===== src/rtl/serial_cmd_executor.sv =====
// rtl/serial_cmd_executor.sv - framed serial command parser, register bank and response sequencer
// Frames in both directions: FF FF 00 LEN PAYLOAD[LEN] EE EE.
module serial_cmd_executor #(
    parameter int REG_COUNT    = 8,
    parameter int MAX_PAYLOAD  = 8,
    parameter int BYTE_TIMEOUT = 4340
) (
    input  logic                   clk,
    input  logic                   rst,
    input  logic [7:0]             rx_data,
    input  logic                   rx_valid,
    input  logic                   rx_err,
    output logic [7:0]             tx_data,
    output logic                   tx_valid,
    input  logic                   tx_ready,
    output logic                   busy,
    output logic                   rx_drop,
    output logic [REG_COUNT*8-1:0] reg_file
);
    localparam int IDX_W  = (REG_COUNT > 1) ? $clog2(REG_COUNT) : 1;
    localparam int PIDX_W = (MAX_PAYLOAD > 1) ? $clog2(MAX_PAYLOAD) : 1;
    localparam int CNT_W  = $clog2(MAX_PAYLOAD + 1);
    localparam int TMR_W  = $clog2(BYTE_TIMEOUT + 1);

    typedef enum logic [3:0] {
        S_HUNT, S_SOF2, S_SPACE, S_LEN, S_PAYLOAD, S_EOF1, S_EOF2, S_EXEC, S_RESP
    } state_t;

    state_t           r_state, w_state_nxt;
    logic [7:0]       r_regs [REG_COUNT];
    logic [7:0]       r_payload [MAX_PAYLOAD];
    logic [CNT_W-1:0] r_len;
    logic [CNT_W-1:0] r_cnt;
    logic [TMR_W-1:0] r_timer;
    logic [7:0]       r_resp_cmd;
    logic [7:0]       r_resp_status;
    logic [7:0]       r_resp_idx;
    logic [7:0]       r_resp_val;
    logic [3:0]       r_tx_cnt;
    logic [7:0]       r_tx_data;
    logic             r_tx_valid;
    logic             r_rx_drop;

    logic             w_busy;
    logic             w_timeout;
    logic             w_rx_byte;
    logic             w_len_ok;
    logic             w_len_load;
    logic             w_pay_store;
    logic             w_tx_fire;
    logic             w_tx_last;
    logic             w_known;
    logic             w_len_match;
    logic             w_idx_ok;
    logic [7:0]       w_cmd;
    logic [7:0]       w_idx;
    logic [IDX_W-1:0] w_idx_sel;
    logic [7:0]       w_status;
    logic [7:0]       w_value;
    logic [7:0]       w_next_byte;

    assign w_busy    = (r_state == S_EXEC) || (r_state == S_RESP);
    assign w_timeout = (r_timer >= TMR_W'(BYTE_TIMEOUT));
    assign w_rx_byte = rx_valid && !rx_err && !w_busy;
    assign w_len_ok  = (rx_data != 8'h00) && (32'(rx_data) <= 32'(MAX_PAYLOAD));
    assign w_tx_fire = r_tx_valid && tx_ready;
    assign w_tx_last = (r_tx_cnt == 4'd9);

    always_ff @(posedge clk or posedge rst) begin
        if (rst) begin
            r_state <= S_HUNT;
        end else begin
            r_state <= w_state_nxt;
        end
    end

    always_comb begin
        w_state_nxt = r_state;
        w_len_load  = 1'b0;
        w_pay_store = 1'b0;
        case (r_state)
            S_EXEC: w_state_nxt = S_RESP;
            S_RESP: if (w_tx_fire && w_tx_last) w_state_nxt = S_HUNT;
            S_HUNT: if (w_rx_byte && rx_data == 8'hFF) w_state_nxt = S_SOF2;
            default: begin
                // A line error or a stalled sender throws the partial frame away.
                if (rx_err || w_timeout) begin
                    w_state_nxt = S_HUNT;
                end else if (rx_valid) begin
                    w_state_nxt = S_HUNT;
                    case (r_state)
                        S_SOF2:  if (rx_data == 8'hFF) w_state_nxt = S_SPACE;
                        S_SPACE: if (rx_data == 8'h00) w_state_nxt = S_LEN;
                        S_LEN: begin
                            if (w_len_ok) begin
                                w_state_nxt = S_PAYLOAD;
                                w_len_load  = 1'b1;
                            end
                        end
                        S_PAYLOAD: begin
                            w_pay_store = 1'b1;
                            w_state_nxt = (r_cnt == r_len - CNT_W'(1)) ? S_EOF1 : S_PAYLOAD;
                        end
                        S_EOF1:  if (rx_data == 8'hEE) w_state_nxt = S_EOF2;
                        S_EOF2:  if (rx_data == 8'hEE) w_state_nxt = S_EXEC;
                        default: w_state_nxt = S_HUNT;
                    endcase
                end
            end
        endcase
    end

    assign w_cmd       = r_payload[0];
    assign w_idx       = r_payload[1];
    assign w_idx_sel   = w_idx[IDX_W-1:0];
    assign w_known     = (w_cmd == 8'h01) || (w_cmd == 8'h02);
    assign w_len_match = ((w_cmd == 8'h01) && (r_len == CNT_W'(3))) ||
                         ((w_cmd == 8'h02) && (r_len == CNT_W'(2)));
    assign w_idx_ok    = (32'(w_idx) < 32'(REG_COUNT));

    always_comb begin
        w_status = 8'h00;
        if (!w_known) begin
            w_status = 8'h01;
        end else if (!w_len_match) begin
            w_status = 8'h03;
        end else if (!w_idx_ok) begin
            w_status = 8'h02;
        end
    end

    assign w_value = (w_status != 8'h00) ? 8'h00 :
                     (w_cmd == 8'h01)    ? r_payload[2] : r_regs[w_idx_sel];

    // Byte that follows the one currently presented, indexed by r_tx_cnt.
    always_comb begin
        w_next_byte = 8'h00;
        case (r_tx_cnt)
            4'd0:    w_next_byte = 8'hFF;
            4'd1:    w_next_byte = 8'h00;
            4'd2:    w_next_byte = 8'h04;
            4'd3:    w_next_byte = r_resp_cmd;
            4'd4:    w_next_byte = r_resp_status;
            4'd5:    w_next_byte = r_resp_idx;
            4'd6:    w_next_byte = r_resp_val;
            4'd7:    w_next_byte = 8'hEE;
            4'd8:    w_next_byte = 8'hEE;
            default: w_next_byte = 8'h00;
        endcase
    end

    always_ff @(posedge clk or posedge rst) begin
        if (rst) begin
            for (int i = 0; i < REG_COUNT; i++) r_regs[i] <= 8'h00;
            for (int i = 0; i < MAX_PAYLOAD; i++) r_payload[i] <= 8'h00;
            r_len         <= '0;
            r_cnt         <= '0;
            r_timer       <= '0;
            r_resp_cmd    <= 8'h00;
            r_resp_status <= 8'h00;
            r_resp_idx    <= 8'h00;
            r_resp_val    <= 8'h00;
            r_tx_cnt      <= 4'd0;
            r_tx_data     <= 8'h00;
            r_tx_valid    <= 1'b0;
            r_rx_drop     <= 1'b0;
        end else begin
            r_rx_drop <= w_busy && rx_valid;

            if (rx_valid) begin
                r_timer <= '0;
            end else if (!w_timeout) begin
                r_timer <= r_timer + TMR_W'(1);
            end

            if (w_len_load) begin
                r_len <= rx_data[CNT_W-1:0];
                r_cnt <= '0;
            end
            if (w_pay_store) begin
                r_payload[r_cnt[PIDX_W-1:0]] <= rx_data;
                r_cnt <= r_cnt + CNT_W'(1);
            end

            if (r_state == S_EXEC) begin
                if (w_status == 8'h00 && w_cmd == 8'h01) begin
                    r_regs[w_idx_sel] <= r_payload[2];
                end
                r_resp_cmd    <= w_cmd;
                r_resp_status <= w_status;
                r_resp_idx    <= w_idx;
                r_resp_val    <= w_value;
                r_tx_cnt      <= 4'd0;
                r_tx_data     <= 8'hFF;
                r_tx_valid    <= 1'b1;
            end else if (r_state == S_RESP && w_tx_fire) begin
                if (w_tx_last) begin
                    r_tx_valid <= 1'b0;
                end else begin
                    r_tx_cnt  <= r_tx_cnt + 4'd1;
                    r_tx_data <= w_next_byte;
                end
            end
        end
    end

    for (genvar gi = 0; gi < REG_COUNT; gi++) begin : g_reg_out
        assign reg_file[gi*8 +: 8] = r_regs[gi];
    end

    assign tx_data  = r_tx_data;
    assign tx_valid = r_tx_valid;
    assign busy     = w_busy;
    assign rx_drop  = r_rx_drop;

endmodule


===== config.mk =====
export PLATFORM = ihp-sg13g2
export DESIGN_NAME = serial_cmd_executor
export DESIGN_NICKNAME = d
export VERILOG_FILES = /design/src/rtl/serial_cmd_executor.sv
export SDC_FILE = /design/constraint.sdc
export NUM_CORES = 1
export LEC_CHECK = 0
export BUFFER_PORTS_ARGS = -buffer_cell sg13g2_buf_4
export CELL_PAD_IN_SITES_DETAIL_PLACEMENT = 1
export CELL_PAD_IN_SITES_GLOBAL_PLACEMENT = 1
export CORE_UTILIZATION = 45
export DETAILED_ROUTE_END_ITERATION = 10
export HOLD_SLACK_MARGIN = 0.08
export PLACE_DENSITY_LB_ADDON = 0.1
export SYNTH_ARGS = -nofsm -noshare
export SYNTH_HDL_FRONTEND = slang
export SYNTH_SLANG_ARGS = --single-unit

===== constraint.sdc =====
create_clock -name clk -period 5 [get_ports clk]
set_input_delay 1 -clock clk [delete_from_list [all_inputs] [get_ports clk]]
set_output_delay 1 -clock clk [all_outputs]
set_load 0.01 [all_outputs]

# Word level (Yosys, flattened, before mapping)
# Index checks and enable logic that the tools add are counted.
[classes] eq_ne=27 magnitude_cmp=7 reduce_logical=35 n_mux=49 n_bitwise=2 n_addsub=4
[op_table] operator="$bwmux W64" n=2
[op_table] operator="$mux W8" n=9
[op_table] operator="$pmux W8 S7" n=1
[op_table] operator="$demux W8 S3" n=2
[op_table] operator="$mux W4" n=9
[op_table] operator="$eq A4 B3 Y1 const B" n=8
[op_table] operator="$mux W13" n=2
[op_table] operator="$bmux W8 S3" n=1
[op_table] operator="$eq A4 B2 Y1 const B" n=6
[op_table] operator="$pmux W4 S6" n=1
[op_table] operator="$eq A8 B8 Y1 const B" n=2
[op_table] operator="$logic_not A8 Y1" n=2
[op_table] operator="$reduce_bool A8 Y1" n=2
[op_table] operator="$add A13 B1 Y13 const B" n=1
[op_table] operator="$ge A13 B13 Y1 const B" n=1
[op_table] operator="$logic_and A1 B1 Y1" n=13
[op_table] operator="$mux W1" n=13
[op_table] operator="$eq A4 B4 Y1 const B" n=3
[op_table] operator="$pmux W4 S3" n=1
[op_table] operator="$mux W2" n=5
[op_table] operator="$mux W3" n=3
[op_table] operator="$add A4 B1 Y4 const B" n=2
[op_table] operator="$eq A8 B1 Y1 const B" n=1
[op_table] operator="$eq A8 B2 Y1 const B" n=1
[op_table] operator="other kinds (19)" n=33
[totals] word_cells=152 register_bits=199 output_inout_bits=75 in_bits=13

# Logic depth before layout (Yosys ltp)
# Gate-level depths: netlist of run 1.
[depth] ltp_word=9 depth_mapped=9 depth_no_buf=5

# Least setup slack after synthesis of run 1
# Ideal clock, no wire load.
[synth_path] kind="input port to flip-flop" start="input rx_data[0]" end="register r_len[0]" path_buffers=2 setup_slack_ps=2958 t_arrival_ps=1920 t_required_ps=4878 setup_ps=122 stages=7 path_cell_list="buf_1 nor3_1 nor2b_1 nor4_1 and3_1 buf_1 mux2_1"
[synth_between] elab_chain_cells=7 word_cells_on_any_way=8 classes_between="order compare (1); mux (5); reduce/logical (2)"
[synth_rtl] element="from (decl)" line="10" text="input logic [7:0] rx_data,"
[synth_rtl] element="$le A8 B4 Y1 / $reduce_bool A8 Y1 (equally long branches)" line="65" text="assign w_len_ok = (rx_data != 8'h00) && (32'(rx_data) <= 32'(MAX_PAYLOAD));"
[synth_rtl] element="$logic_and A1 B1 Y1" line="65"
[synth_rtl] element="$mux W1" line="95" text="if (w_len_ok) begin"
[synth_rtl] element="$mux W1" line="91" text="case (r_state)"
[synth_rtl] element="$mux W1" line="89" text="end else if (rx_valid) begin"
[synth_rtl] element="$mux W1" line="87" text="if (rx_err || w_timeout) begin"
[synth_rtl] element="$mux W1" line="81" text="case (r_state)"
[synth_rtl] element="to (signal assigned)" line="177" text="r_len <= rx_data[CNT_W-1:0];"
[synth_rtl] element="to (decl)" line="32" text="logic [CNT_W-1:0] r_len;"
# Several ways; a longest one is shown, not always the timed one.
# A chain may end at the register's enable or synchronous reset.

# Worst setup path after layout of run 1
[layout_path] start="register r_payload (netlist bit w_cmd[0])" end="register r_regs (netlist bit reg_file[37])"
[layout_between] elab_chain_cells=8 word_cells_on_any_way=11 classes_between="eq/ne (2); mux (2); reduce/logical (7)"
[layout_rtl] element="from (decl)" line="31" text="logic [7:0] r_payload [MAX_PAYLOAD];"
[layout_rtl] element="from (signal, indexed assignment)" line="181" text="r_payload[r_cnt[PIDX_W-1:0]] <= rx_data;"
[layout_rtl] element="$eq A8 B1 Y1 / $eq A8 B2 Y1 (equally long branches)"
[layout_rtl] element="$logic_and A1 B1 Y1 (on tied branches)" line="117, 118"
[layout_rtl] element="$logic_or A1 B1 Y1" line="117" text="assign w_len_match = ((w_cmd == 8'h01) && (r_len == CNT_W'(3))) ||"
[layout_rtl] element="$mux W2" line="125" text="end else if (!w_len_match) begin"
[layout_rtl] element="$mux W2" line="123" text="if (!w_known) begin"
[layout_rtl] element="$logic_not A8 Y1" line="186" text="if (w_status == 8'h00 && w_cmd == 8'h01) begin"
[layout_rtl] element="$logic_and A1 B1 Y1 *" line="186"
[layout_rtl] element="$reduce_and A2 Y1 (no source line) *"
[layout_rtl] element="to (signal, indexed assignment)" line="187" text="r_regs[w_idx_sel] <= r_payload[2];"
[layout_rtl] element="to (decl)" line="30" text="logic [7:0] r_regs [REG_COUNT];"
# Every way passes the cells marked *; elsewhere a longest branch is shown, timed or not.

==> flow_summary.toml, run 1 <==
[setup_path]
crit_path_end_kind = "flip-flop"
r2r_slack_ns = 2.65
worst-path-buf-inv = 1
critical_path.max_stage_delay_ns = 0.76
critical_path_required_ns = 5.25
critical_path.most_common_cell = "mux2_1"
cp_cell_sequence = "nor2b_1, mux2_1, and4_1, buf_1, nand4_1, mux2_1"
critical-path-top-delay-family = "simple AND/OR/NAND/NOR gates"
path_max_fanout = 8
arrival_ns = 2.60
start_kind = "flip-flop"
slowest_stage = "nand4_1"
worstReg2RegStart = "w_cmd[0]"
startpoint = "w_cmd[0]"
critPathKind = "flip-flop to flip-flop"

[finish]
layout_common_cells = "dfrbpq_1, mux2_1, buf_4, buf_1"
drive_above_1_share_pct = 17.4
syn_to_final_growth_pct = 19.6
diodes = 0
post-route-util_pct = 55.5
final_common_cell = "dfrbpq_1"
final_nets = 842
final_cell_area_sq_um = 16500

[cts]
cts_resized = 0
post-cts-setup-buffers = 0
clock_latency_ns = 0.37
cts_hold_buf = 0
cts_made_buffers = 49
clock_path_buffers = 3
clk_transition_reported_paths_ns = 0.02
cts_root_buffer = "buf_8"
cts_tree = "done"
cts.htree.levels = 5
cts.sinks = 153

[power]
peakVddDrop_v = 0.00362
internal_power_mw = 2.62
switching_share_pct = 15.1
pwr_density_cell_nw_per_um2 = 187
pwr-share-clk_pct = 44.4
pwr-share-seq_pct = 53.6
comb_power_share_pct = 2.0
p_total_mw = 3.09
p_leak_nw = 881
p_switching_mw = 0.468

[routing]
drt_iter0_markers = 306
viasPerCell = 6.81
first_pass_iters = 4
drc_errors = 0
antenna_left = 0
drt-wirelength-per-cell_um = 35.7
vias = 5678
routed_wl_um = 29800

[sta]
setup_viol = 0
rsz0062_at_grt = "false"
drv_fanout = 1
max_freq_ghz = 0.425
worst_pin_slew_ns = 0.911
finalHoldViolCount = 0
slew_headroom_pct = 63.7
fin_crit_sh_pct = 47.0
fin_tns_setup_ns = 0
slew_violations = 0
fin_worst_skew_ns = 0.00638
fin_crit_ns = 2.35

[floorplanning]
io_pins = 88
coreArea_sq_um = 29700
die_h_um = 210
fp.dieW_um = 210
rows = 45
start_util_pct = 46.4
tap_cells = 0
die-area_sq_um = 44100

[worst_hold_path]
hp-start = "r_resp_val[1]"
hp-class = "flip-flop to flip-flop"

[grt]
grt_util_metal2_pct = 22.7
grt_max_degree = 17
antenna_found_initial = 0
use_metal4_pct = 0
grt_overflow = 0
busiest_layer = "Metal2"
grt_util_all_layers_pct = 9.09
grt_pass1_vias = 6206
grtUsagemetal3_pct = 14.5
grt_pass1_wl_um = 46200

[yosys]
syn_inst = 691
syn_nets = 704
synth_seq_area_share_pct = 54.3
synth_cell_type_count = 34
synth_area_sq_um = 13800
ys_seq_elements = 153
synth_warnings = 1
avgSynthCellArea_sq_um = 20.0
ys.flop_type = "dfrbpq_1"

[run_status]
violations = "fanout limit"
status = "complete, but fails checks"

[place]
port_buffers = 87
detailed_place_hpwl_um = 22900
gp_congestion = 0.528
placed_cell_area_sq_um = 15000

[flow_run]
maxCapViolCount = 0
cells by family (layout without fill, tap and decap cells):
| group | Yosys count | after routing | synth area share [%] |
|---|---|---|---|
| and+or+nand+nor | 196 | 196 | 13.4 |
| AOI/OAI and AO/OA | 108 | 108 | 7.99 |
| DFF | 153 | 153 | 54.3 |
| muxes | 127 | 127 | 17.3 |
| xor gates and xnor gates | 19 | 19 | 2.00 |
| buffers and inverters | 88 | 231 | 4.99 |
flip-flops by register name (all words and copies together), names as in the netlist, 8 cells and up:
register / flops
w_cmd: 8
r_resp_cmd: 8
w_idx: 8
r_timer: 13
r_payload: 8
r_resp_idx: 8
reg_file: 64
r_resp_val: 8
tx_data: 8
power by group through the flow:
| stage | combinational [mW] | clock [mW] | sequential, mW |
|---|---|---|---|
| after floorplan | 0.0424 | 0 | 1.68 |
| after global placement | 0.0610 | 0 | 1.67 |
| after CTS | 0.0634 | 1.38 | 1.66 |
| final | 0.0630 | 1.37 | 1.66 |
| after global routing | 0.0695 | 1.44 | 1.66 |
| after detailed placement | 0.0632 | 0 | 1.67 |
stage by stage:
stage	setup slack [ns]	instances	hold WS, ns
final	2.65	834	0.298
after CTS	2.68	834	0.296
after floorplan	1.19	691	0.263
after global routing	2.54	834	0.308
after global placement	2.57	778	0.289
after detailed placement	2.50	778	0.288
tightest hold or removal path: stages (launching register included):
cell	delay, ns
dfrbpq_1	0.18
nand2_1	0.04
o21ai_1	0.04
cell type report:
type	instances	area (sq um)
multi-input cells	450	5610
fillers	1777	13200
clock inverters	7	38.1
inverters	28	152
repair buffers	147	1700
clock buffers	49	1500
flip-flops and latches	153	7500
routing by layer:
metal   vias up  routed length (um)  part of all wire (%)
Metal5        -                   0                     0
Metal4        0                 373                   1.3
Metal3       73               13400                    45
Metal2     2737               16000                    54
Metal1     2868                   -                     -
cells in the mapped netlist, types with 16 or more instances:
cell type	number	area, sq um
a21oi_1	22	200
a22oi_1	26	282
and2_1	18	163
buf_1	41	298
dfrbpq_1	153	7500
inv_1	28	152
mux2_1	123	2230
nand2_1	32	232
nor2_1	45	327
nor4_1	16	174
o21ai_1	45	408
worst paths after layout:
| path | cells past startpoint | to |
|---|---|---|
| max reg2reg | 6 | reg_file[37] |
| min in group asynchronous | 2 | reg_file[10] |
| max in group asynchronous | 8 | tx_data[0] |
| max | 6 | reg_file[37] |
| min | 2 | r_resp_val[1] |
| min reg2reg | 2 | r_resp_val[1] |
Note: power is estimated with default switching activity, not from simulation.
==> run 2: changes to the inputs <==
- ABC_AREA: not set -> 1
- CORE_UTILIZATION: 45 -> 42
- clock period: 5 -> 2.05 ns (I/O delays scaled with it)
==> flow_summary.toml, run 2 <==
[sta]
max_freq_ghz = 0.619
fin_tns_setup_ns = 0
finalHoldViolCount = 0
whs_ns = 0.199
fin_worst_skew_ns = 0.00538
rsz0062_at_grt = "false"
slew_violations = 0
worst_pin_slew_ns = 0.325
drv_fanout = 1
fin_crit_sh_pct = 78.8
slew_headroom_pct = 87.0
setup_viol = 0
fin_crit_ns = 1.62

[power]
pwr_density_cell_nw_per_um2 = 473
p_leak_nw = 1040
peakVddDrop_v = 0.0181

[grt]
grt_pass1_wl_um = 51100
grt_overflow = 0
grt_pass1_vias = 7379
antenna_found_initial = 0
grt_util_all_layers_pct = 9.18
grt_max_degree = 17

[floorplanning]
start_util_pct = 42.9
die_h_um = 220
rows = 48
io_pins = 88
tap_cells = 0
die-area_sq_um = 48300
fp.dieW_um = 220
coreArea_sq_um = 33400

[cts]
cts.sinks = 153
cts_hold_buf = 0
cts_tree = "done"
clk_transition_reported_paths_ns = 0.03
cts_made_buffers = 49
clock_path_buffers = 3
clock_latency_ns = 0.37
cts.htree.levels = 5
cts_resized = 0
cts_root_buffer = "buf_8"
post-cts-setup-buffers = 0

[routing]
drt-wirelength-per-cell_um = 29.5
first_pass_iters = 4
top_layer_used = "Metal4"
wl_metal4_um = 166
drc_errors = 0
viasPerCell = 6.05
metal3_length_um = 15800
antenna_left = 0
routed_wl_um = 32900
wl_metal2_um = 17000
drt_iter0_markers = 212
vias = 6751

[finish]
post-route-util_pct = 51.1
final_cell_area_sq_um = 17100
instances_no_fill = 1115
syn_to_final_growth_pct = 19.1
largest_reg_flops = 64
drive_above_1_share_pct = 17.5
diodes = 0
layout_common_cells = "nand2_1, dfrbpq_1, nand3_1, buf_4, buf_1"
final_nets = 1123
final_common_cell = "nand2_1"
fillers = 2235

[yosys]
avgSynthCellArea_sq_um = 15.4
ys_seq_elements = 153
yosysTopAreaCell = "dfrbpq_1"
synthTopCellsByArea = "dfrbpq_1, nand2_1, nand3_1, o21ai_1, nor2_1"
synth_cell_type_count = 31
synthMostInstantiatedCell = "nand2_1"
syn_inst = 929
synthTopCellsByCount = "nand2_1, dfrbpq_1, nand3_1"
syn_nets = 942
synth_area_sq_um = 14300
synth_seq_area_share_pct = 52.3
synth_top_area_share_pct = 52.3
ys.flop_type = "dfrbpq_1"
synth_warnings = 1

[setup_path]
critPathKind = "flip-flop to flip-flop"
start_kind = "flip-flop"
path_max_fanout = 8
crit_path_end_kind = "flip-flop"
critical_path_required_ns = 2.30
arrival_ns = 1.86

[place]
gp_congestion = 0.508
placed_cell_area_sq_um = 15500
dp_cells = 1059
detailed_place_hpwl_um = 25500
port_buffers = 87

[worst_hold_path]
hp-class = "primary input to flip-flop"

[run_status]
status = "complete, but fails checks"
violations = "fanout limit"

[flow_run]
maxCapViolCount = 0
[run 2: through the flow]
stage	worst slack, ns	total power, mW
CTS	0.403	8.11
floorplan	0.103	4.55
global route	0.226	8.31
finish	0.434	8.07
detailed placement	0.370	4.75
global placement	0.439	4.75
[run 2: cells by family after synthesis]
group,count (synthesis),share of synthesized area (%)
buffers and inverters,117,7.81
AND/OR/NAND/NOR,540,30.9
flip-flops,153,52.3
XOR/XNOR,7,0.709
multiplexers,11,1.39
AO/OA/AOI/OAI,101,6.92
[run 2: where the power goes]
part | internal, mW | switching, mW
sequential | 4.21 | 0.0547
combinational | 0.187 | 0.269
clock | 2.32 | 1.04
[run 2: worst paths after layout]
kind                             startpoint          end  slack [ns]  depth (start not counted)
worst max-delay path               w_cmd[3]  reg_file[5]        0.43                         11
worst min-delay path               rx_valid  r_timer[11]        0.20                          2
worst max register to register     w_cmd[3]  reg_file[5]        0.43                         11
worst min register to register  r_timer[12]  r_timer[12]        0.29                          2
max in group asynchronous               rst  r_tx_cnt[3]        1.08                          5
min in group asynchronous               rst  reg_file[3]        0.49                          3
[run 2: cell type report]
class / count / area (sq um) / area share (%)
clock inverter: 7 / 38.1 / 0.223
timing repair buffer: 171 / 1880 / 11.0
clock buffer: 49 / 1500 / 8.81
multi-input combinational: 659 / 5720 / 33.5
inverter: 76 / 437 / 2.56
sequential: 153 / 7500 / 43.9
[run 2: per-layer routing]
metal / vias to the layer above / track usage (%)
Metal5: - / 0
Metal4: 0 / 0
Metal3: 39 / 15.8
Metal2: 3200 / 21.5
Metal1: 3512 / -
[run 2: critical path, cell delays in order, from the launching register on]
cell and delay (ns):
dfrbpq_1 0.21, nor2_2 0.08, nand2_2 0.06, nor2_2 0.14, nand2b_2 0.07, nand2_2 0.04
nand3_1 0.12, nor2_2 0.20, buf_1 0.21, buf_1 0.21, nand3_1 0.10, nand2_1 0.05
==> run 3: changes to the inputs <==
- CORE_UTILIZATION: 42 -> 45
- clock period: 2.05 -> 1.7 ns (I/O delays scaled with it)
==> flow_summary.toml, run 3 (synthesis gave the netlist of run 2 again) <==
[run_status]
status = "complete, but fails checks"
violations = "fanout limit"

[setup_path]
worstReg2RegStart = "w_cmd[5]"
path_max_fanout = 8
critical_path_required_ns = 1.95
start_kind = "flip-flop"
crit_path_end_kind = "flip-flop"
reg2reg_depth = 12
critPathKind = "flip-flop to flip-flop"
r2r_slack_ns = 0.20
arrival_ns = 1.75
reg2reg_to = "reg_file[1]"

[sta]
slew_violations = 0
fin_crit_ns = 1.50
fin_tns_setup_ns = 0
rsz0062_at_grt = "false"
slew_headroom_pct = 86.6
fin_worst_skew_ns = 0.0107
whs_ns = 0.129
drv_fanout = 1
fin_crit_sh_pct = 88.4
fin_ws_ns = 0.197
finalHoldViolCount = 0
worst_pin_slew_ns = 0.337
max_freq_ghz = 0.665
setup_viol = 0

[place]
dp_cells = 1074
port_buffers = 87
detailed_place_hpwl_um = 25400
dp_slack_ns = 0.204
gp_congestion = 0.504

[routing]
metal3_length_um = 15100
top_layer_used = "Metal4"
vias = 6749
viasPerCell = 5.97
first_pass_iters = 4
wl_metal2_um = 17300
drt-wirelength-per-cell_um = 29.2
drc_errors = 0
routed_wl_um = 33000
drt_iter0_markers = 278
antenna_left = 0
wl_metal4_um = 559

[finish]
fillers = 2097
multiInputGateArea_sq_um = 5720
drive_above_1_share_pct = 18.1
instances_no_fill = 1130
largest_reg_flops = 64
seq_area_sq_um = 7500
layout_common_cells = "nand2_1, dfrbpq_1, nand3_1, buf_4, buf_1"
final_nets = 1138
diodes = 0
syn_to_final_growth_pct = 20.3
final_common_cell = "nand2_1"

[worst_hold_path]
hold_depth = 2
hp-start = "rx_valid"
hp-class = "primary input to flip-flop"
worst_hold_path.endpoint = "r_timer[11]"

[floorplanning]
die_h_um = 213
tap_cells = 0
coreArea_sq_um = 31000
start_util_pct = 46.3
fp.dieW_um = 213
io_pins = 88
die-area_sq_um = 45600
rows = 46

[cts]
cts.htree.levels = 5
cts_tree = "done"
clock_latency_ns = 0.37
cts_root_buffer = "buf_8"
clock_path_buffers = 3
clk_transition_reported_paths_ns = 0.03
post-cts-setup-buffers = 0
cts.sinks = 153
cts_made_buffers = 49

[grt]
grt_util_all_layers_pct = 9.79
grt_pass1_vias = 7195
grt_pass1_wl_um = 50800
antenna_found_initial = 0
grt_overflow = 0
grt_max_degree = 17

[power]
pwr-share-seq_pct = 52.7
internal_power_mw = 8.10
peakVddDrop_v = 0.00830
comb_power_share_pct = 5.6
p_leak_nw = 861
switching_share_pct = 17.0
pwr_density_cell_nw_per_um2 = 565
pwr-share-clk_pct = 41.7
p_switching_mw = 1.65

[flow_run]
maxCapViolCount = 0
==> run 3: worst max-delay path by stage <==
stage | startpoint | end | slack [ns] | depth (start not counted)
final | w_cmd[5] | reg_file[1] | 0.20 | 12
after global routing | w_cmd[1] | reg_file[1] | 0.04 | 13
after CTS | r_state[2] | busy | 0.10 | 6
after detailed placement | w_cmd[0] | reg_file[1] | 0.20 | 13
after global placement | rx_valid | r_payload[42] | 0.23 | 8
after floorplan | rst | r_cnt[0] | 0.48 | 1
==> run 3: per-layer routing <==
layer	vias to the layer above	track usage (%)
Metal5	-	0
Metal4	0	0.0969
Metal3	79	16.0
Metal2	3124	23.8
Metal1	3546	-
==> run 3: layout make-up <==
type / count / area share, %
sequential: 153 / 43.4
multi-input combinational: 659 / 33.2
timing repair buffer: 186 / 11.9
clock buffer: 49 / 8.72
inverter: 76 / 2.56
clock inverter: 7 / 0.221
==> run 3: metrics by stage <==
| step | util (%) | instance area (sq um) | total power [mW] |
|---|---|---|---|
| 2_1_floorplan | - | 14300 | 5.48 |
| 5_1_grt | 55.7 | 17300 | 10.0 |
| 3_3_place_gp | 50.7 | 15700 | 5.73 |
| 3_5_place_dp | 50.7 | 15700 | 5.73 |
| 6_report | 55.7 | 17300 | 9.76 |
| 4_1_cts | 55.7 | 17300 | 9.78 |
==> run 3: critical path: stages (launching register included) <==
cell and delay, ns:
dfrbpq_1 0.20, nor2_2 0.07, nand2_2 0.07, nor2_1 0.12
nand2_2 0.07, nand2_2 0.05, nand3_1 0.13, nor2_2 0.11
buf_8 0.11, buf_1 0.11, buf_1 0.17, nand3_1 0.12
nand2_1 0.06
==> run 3: power groups by stage <==
stage               Combinational, mW  Clock (mW)  Sequential, mW
floorplan                       0.291           0            5.18
global placement                0.549           0            5.18
detailed placement              0.551           0            5.18
CTS                             0.557        4.08            5.14
global route                    0.613        4.25            5.15
finish                          0.549        4.07            5.14
==> run 3: what timing repair did <==
| item | in CTS | in global routing |
|---|---|---|
| setup endpoints to repair | 0 | 1 |
| gates resized for setup | 0 | 1 |
| hold buffers | 0 | 0 |
